==> src/rtl/moore_pattern_tx.sv <==
// Moore-style serial pattern transmitter. It sends a captured WIDTH-bit pattern
// MSB-first repeat_n times, with GAP idle cycles between repetitions.
module moore_pattern_tx #(
  parameter int WIDTH = 4,
  parameter int CNT_W = 4,
  parameter int GAP   = 1
) (
  input  logic             clk,
  input  logic             rst,
  input  logic             start,
  input  logic [WIDTH-1:0] pattern,
  input  logic [CNT_W-1:0] repeat_n,
  output logic             out,
  output logic             valid,
  output logic             busy,
  output logic             done,
  output logic [1:0]       fsm_state
);

  // Handshake: start is a request that is sampled only in IDLE. It is accepted
  // on that edge when repeat_n != 0 and is otherwise dropped, with no queuing.
  // valid qualifies out, one bit per cycle, and has no ready or back-pressure.
  localparam int BIT_W = $clog2(WIDTH);
  localparam int GAP_W = (GAP > 0) ? $clog2(GAP + 1) : 1;

  localparam logic [1:0] S_IDLE = 2'd0;
  localparam logic [1:0] S_SEND = 2'd1;
  localparam logic [1:0] S_GAP  = 2'd2;
  localparam logic [1:0] S_DONE = 2'd3;

  localparam logic [BIT_W-1:0] LAST_BIT = BIT_W'(WIDTH - 1);
  localparam logic [GAP_W-1:0] LAST_GAP = GAP_W'((GAP > 0) ? GAP - 1 : 0);
  localparam logic [CNT_W-1:0] ONE_REP  = CNT_W'(1);

  logic [1:0]       state;
  logic [WIDTH-1:0] shreg;
  logic [WIDTH-1:0] pat_q;
  logic [CNT_W-1:0] reps;
  logic [BIT_W-1:0] bitcnt;
  logic [GAP_W-1:0] gapcnt;

  always_ff @(posedge clk or posedge rst) begin
    if (rst) begin
      state  <= S_IDLE;
      shreg  <= '0;
      pat_q  <= '0;
      reps   <= '0;
      bitcnt <= '0;
      gapcnt <= '0;
    end else begin
      case (state)
        S_IDLE: begin
          if (start && (repeat_n != '0)) begin
            shreg  <= pattern;
            pat_q  <= pattern;
            reps   <= repeat_n;
            bitcnt <= '0;
            state  <= S_SEND;
          end
        end
        S_SEND: begin
          shreg  <= {shreg[WIDTH-2:0], 1'b0};
          bitcnt <= bitcnt + 1'b1;
          if (bitcnt == LAST_BIT) begin
            reps <= reps - 1'b1;
            if (reps == ONE_REP) begin
              state <= S_DONE;
            end else if (GAP > 0) begin
              state  <= S_GAP;
              gapcnt <= '0;
            end else begin
              // Back-to-back repetition: reload in place and stay in SEND.
              shreg  <= pat_q;
              bitcnt <= '0;
            end
          end
        end
        S_GAP: begin
          if (gapcnt == LAST_GAP) begin
            shreg  <= pat_q;
            bitcnt <= '0;
            state  <= S_SEND;
          end else begin
            gapcnt <= gapcnt + 1'b1;
          end
        end
        default: begin
          state <= S_IDLE;
        end
      endcase
    end
  end

  // All outputs are decoded from registered state only.
  always_comb begin
    out       = 1'b0;
    valid     = 1'b0;
    busy      = 1'b0;
    done      = 1'b0;
    fsm_state = state;
    case (state)
      S_SEND: begin
        out   = shreg[WIDTH-1];
        valid = 1'b1;
        busy  = 1'b1;
      end
      S_GAP:   busy = 1'b1;
      S_DONE:  done = 1'b1;
      default: ;
    endcase
  end

endmodule

==> config.mk <==
export PLATFORM = ihp-sg13g2
export DESIGN_NAME = moore_pattern_tx
export DESIGN_NICKNAME = d
export VERILOG_FILES = /design/src/rtl/moore_pattern_tx.sv
export SDC_FILE = /design/constraint.sdc
export NUM_CORES = 1
export LEC_CHECK = 0
export ABC_AREA = 1
export BUFFER_PORTS_ARGS = -buffer_cell sg13g2_buf_2
export CAP_MARGIN = 10
export CORE_AREA = 18 18 81 84
export CTS_CLUSTER_SIZE = 6
export DETAILED_ROUTE_END_ITERATION = 6
export DIE_AREA = 0 0 99 102
export PLACE_DENSITY = 0.66
export SLEW_MARGIN = 0
export SYNTH_ARGS = -nofsm -noshare
export SYNTH_HDL_FRONTEND = slang
export SYNTH_SLANG_ARGS = --single-unit
==> constraint.sdc <==
create_clock -name clk -period 2.4 [get_ports clk]
set_input_delay 0 -clock clk [delete_from_list [all_inputs] [get_ports clk]]
set_output_delay 0 -clock clk [all_outputs]
set_load 0.01 [all_outputs]
* Word-level counts from Yosys, hierarchy flattened
Cells that the tools add are included.
** Word-level totals
- Bits in registers :: 17
- Bits in latches :: 0
- Memory bits (writable) :: 0
- ROM bits :: 0
- Output and inout port bits :: 6
- Memories kept :: 0
** Operators by class
- Add/subtract/negate cells :: 3
- Multiply operators :: 0
- Divide/modulo/power cells :: 0
- $lt $le $gt $ge :: 0
- Eq/ne operators :: 9
- Shift operators :: 0
- Muxes and demuxes :: 22
- Bitwise logic cells :: 0
- Reduce and logical (&&, ||, !) cells :: 12
** Operator list (count)
- 2-to-1 mux 4 bit :: 4
- case mux 2 bit (3 select lines) :: 2
- case mux 4 bit (3 select lines) :: 1
- AND reduction 3 bit :: 4
- 2-to-1 mux 2 bit :: 5
- 2-to-1 mux 1 bit :: 8
- inequality test 2 bit, second input constant :: 4
- case mux 4 bit (2 select lines) :: 1
- == test 2 bit, second input constant :: 3
- == test 4 x 1 -> 1 bit, second input constant :: 1
- nonzero test 2 bit :: 2
- nonzero test 4 bit :: 1
- subtractor 4 x 1 -> 4 bit, second input constant :: 1
- nonzero test 3 bit :: 1
- adder 2 x 1 -> 2 bit, second input constant :: 1
- == test 2 x 1 -> 1 bit, second input constant :: 1
- logical NOT 2 bit :: 1
- case mux 1 bit (2 select lines) :: 1
- AND reduction 2 bit :: 1
- OR reduction 2 bit :: 1
- adder 1 bit, second input constant :: 1
- logical AND 1 bit :: 1

* Logic depth before layout (Yosys ltp)
- Depth after elaboration :: 4
- Depth in mapped cells :: 8

* Worst setup path before layout
No wires, ideal clock.
- Path type :: register to register
- Start :: reg state[0] (netlist: fsm_state[0])
- End :: reg reps[0]
- Setup time :: 129 ps
- Data arrival time :: 783 ps
- Required time :: 2271 ps
- Slack :: 1488 ps
- Cell stages (with the launch flop) :: 7
- Path buffers :: 0
- Path through :: dfrbpq_1 > nand2_2 > inv_8 > nand3_1 > nand2_2 > nand2_1 > o21ai_1
** On the way
- Longest elaborated chain between the ends :: 3
- Elaborated cells on any way between the ends :: 7
** Ends and longest elaborated chain
- start: declaration :: RTL line 35 : logic [1:0] state;
- start signal: assignment :: RTL line 44 : state <= S_IDLE;
- start signal: assignment :: RTL line 58 : state <= S_SEND;
- start signal: assignment :: RTL line 67 : state <= S_DONE;
- == test 2 x 1 -> 1 bit / logical NOT 2 bit (equally long branches) :: RTL line 51 : case (state)
- inequality test 2 bit (no line) / nonzero test 2 bit (equally long branches)
- AND reduction 3 bit (no line)
- end signal: assignment :: RTL line 56 : reps <= repeat_n;
- end signal: assignment :: RTL line 65 : reps <= reps - 1'b1;
- end: declaration :: RTL line 38 : logic [CNT_W-1:0] reps;
Parallel ways exist; a longest one is shown, timed or not.
A chain may end at the register's enable or synchronous reset.

* Final worst setup path
- Start :: reg state[0] (netlist: fsm_state[0])
- End :: reg reps[2]
Same word-level chain as after synthesis.

==> reports/metrics.yaml <==
global_routing:
  grt_pass1_vias: 812
  antenna_found_initial: 0
  grt_first_pass_wirelength_mm: 4.672
  grt_max_degree: 9
  grt_util_all_layers_pct: 4.234
  grt_remaining_overflow: 0
timing:
  tightest_slew_ns: 0.3844
  hold_violations: 0
  max-slew-margin-rel_pct: 84.67
  finalSetupViolCount: 0
  drv_fanout: 0
  period_share_pct: 45.97
  fin_setup_tns_ns: 0
  skew_ns: 0.002919
  fin_ws_ns: 1.297
  slew_viol_final: 0
  period_minus_slack_ns: 1.103
  rsz0062_at_grt: "no"
  clock.fmax_mhz: 906.4
cts:
  clockRootBuffer: "buf_2"
  cts.sinks: 16
  clkSlewWorstSetupHoldPaths_ns: 0.05
  cts_buffers: 5
  cts-htree-levels: 2
  cts_resized: 0
  cts_tree: "built"
  clock_path_buffers: 2
  cts_setup_buffers: 0
  clk_latency_ns: 0.18
placed_design:
  place_inst: 123
  dpl_worst_slack_ns: 1.298
  place.detailed.hpwl_mm: 2.234
  gp_congestion: 0.4586
  io_buffers: 16
logic_synthesis:
  synth_most_common_cell: "nand2_1"
  ys_top_cells_by_area: "dfrbpq_1 51%, nand2_1 17%, mux2_1 4.7%"
  synth_area_leader_cell: "dfrbpq_1"
  synth_seq_cells: 16
  synth_nets: 115
  synthTopCellsByCount: "35 x nand2_1, 16 x dfrbpq_1, 10 x nor2_1"
  synth.avg_cell_area_um2: 14.78
  yosysWarnings: 1
  synth-seq-area-share_pct: 51.01
  syn_area_mm2: 0.001537
  synth_top_area_share_pct: 51.01
  syn_inst: 104
  synth_cell_types: 16
  synth_ff_type: "dfrbpq_1"
power_and_ir_drop:
  powerDensity_mw_per_mm2: 613.9
  ir_drop_v: 0.01133
  leakagePower_nw: 144.8
  power_mw: 1.093
detailed_routing:
  wire_per_inst_um: 21.34
  firstDrtPassIters: 4
  detail_route.iter0.violations: 52
  drc: 0
  post_drt_via_cell_ratio: 5.792
  wirelength_mm: 2.774
  vias: 753
  postRouteAntennaNets: 0
die:
  die_area_mm2: 0.01010
  rows: 17
  initial_core_util_pct: 38.33
  ios: 17
  dieWidth_um: 99
  die_h_um: 102
  tapCellCount: 0
  core_area_mm2: 0.004010
job:
  drv_cap: 0
layout:
  fillers: 265
  final_cells: 130
  finalNetCount: 143
  area_growth_pct: 15.82
  drive_gt1_share_pct: 20.00
  diodes: 0
setup_path:
  required_ns: 2.47
  path_class: "flip-flop to flip-flop"
  start_kind: "flip-flop"
  cp.arrival_ns: 1.17
  path_max_fanout: 7
  end_kind: "flip-flop"
hold_path:
  hold_path.class: "input port to flip-flop"
status:
  status: "completed"
## area by class of cell
class | count | area [µm²] | area share (%)
Multi-Input combinational cell | 76 | 665.9 | 37.41
Sequential cell | 16 | 783.8 | 44.04
Inverter | 11 | 78.02 | 4.383
Clock buffer | 5 | 45.36 | 2.548
Timing Repair Buffer | 22 | 206.8 | 11.62
## per-layer routing
layer | wire length [µm] | GRT usage, %
Metal5 | 0 | 0
Metal4 | 19 | 0
Metal3 | 1302 | 7.135
Metal2 | 1453 | 10.06
## kinds of logic (layout without fill, tap and decap cells)
kind of cell	after synthesis	in the layout	synth area share [%]
buf+inv	12	38	5.668
compound gates	16	16	10.26
simple gates	55	55	27.39
mux	4	4	4.723
flops	16	16	51.01
xor+xnor	1	1	0.9446
## critical path: stages (launching register included)
cell	delay, ns
dfrbpq_1	0.23
nor2_1	0.13
nand3_1	0.36
nand2_2	0.15
nand2_1	0.08
nand2_1	0.04
## power breakdown
part / internal [mW] / switching, mW
combinational: 0.162 / 0.232
sequential: 0.539 / 0.0610
clock: 0.0412 / 0.0572
## through the flow
stage / area (µm²) / hold slack, ns / util [%]
6_report: 1780 / 0.01798 / 44.39
5_1_grt: 1780 / 0.01078 / 44.39
4_1_cts: 1747 / 0.01316 / 43.57
3_5_place_dp: 1702 / 0.2051 / 42.44
3_3_place_gp: 1702 / 0.2055 / 42.44
2_1_floorplan: 1537 / 0.1313 / -
## sequential cells by signal, indices dropped and copies added (netlist names)
register and flops:
bitcnt 2, pat_q 4, shreg 4, fsm_state 2, reps 4
## placed cells by master, fill, tap and decap left out, drive strengths merged
cell         count
dlygate4sd3      2
inv             11
nor2            10
xnor2            1
nand2           37
buf             25
a21oi            5
a22oi            4
dfrbpq          16
nand3            7
mux2             4
o21ai            7
nor2b            1
## worst paths after layout
path | from | endpoint | slack (ns) | cells after the start
worst min-delay path | pattern[0] | pat_q[0] | 0.02 | 2
min in group asynchronous | rst | reps[2] | 0.10 | 2
worst min register to register | shreg[3] | shreg[3] | 0.29 | 2
max in group asynchronous | rst | fsm_state[1] | 2.02 | 3
worst max register to register | fsm_state[0] | reps[2] | 1.30 | 5
worst max-delay path | fsm_state[0] | reps[2] | 1.30 | 5
## what timing repair did
item | in CTS | in global routing
hold buffers | 0 | 2
endpoints found under the setup margin | 0 | 0
endpoints found under the hold margin | 0 | 2
(Power assumes the default switching activity.)
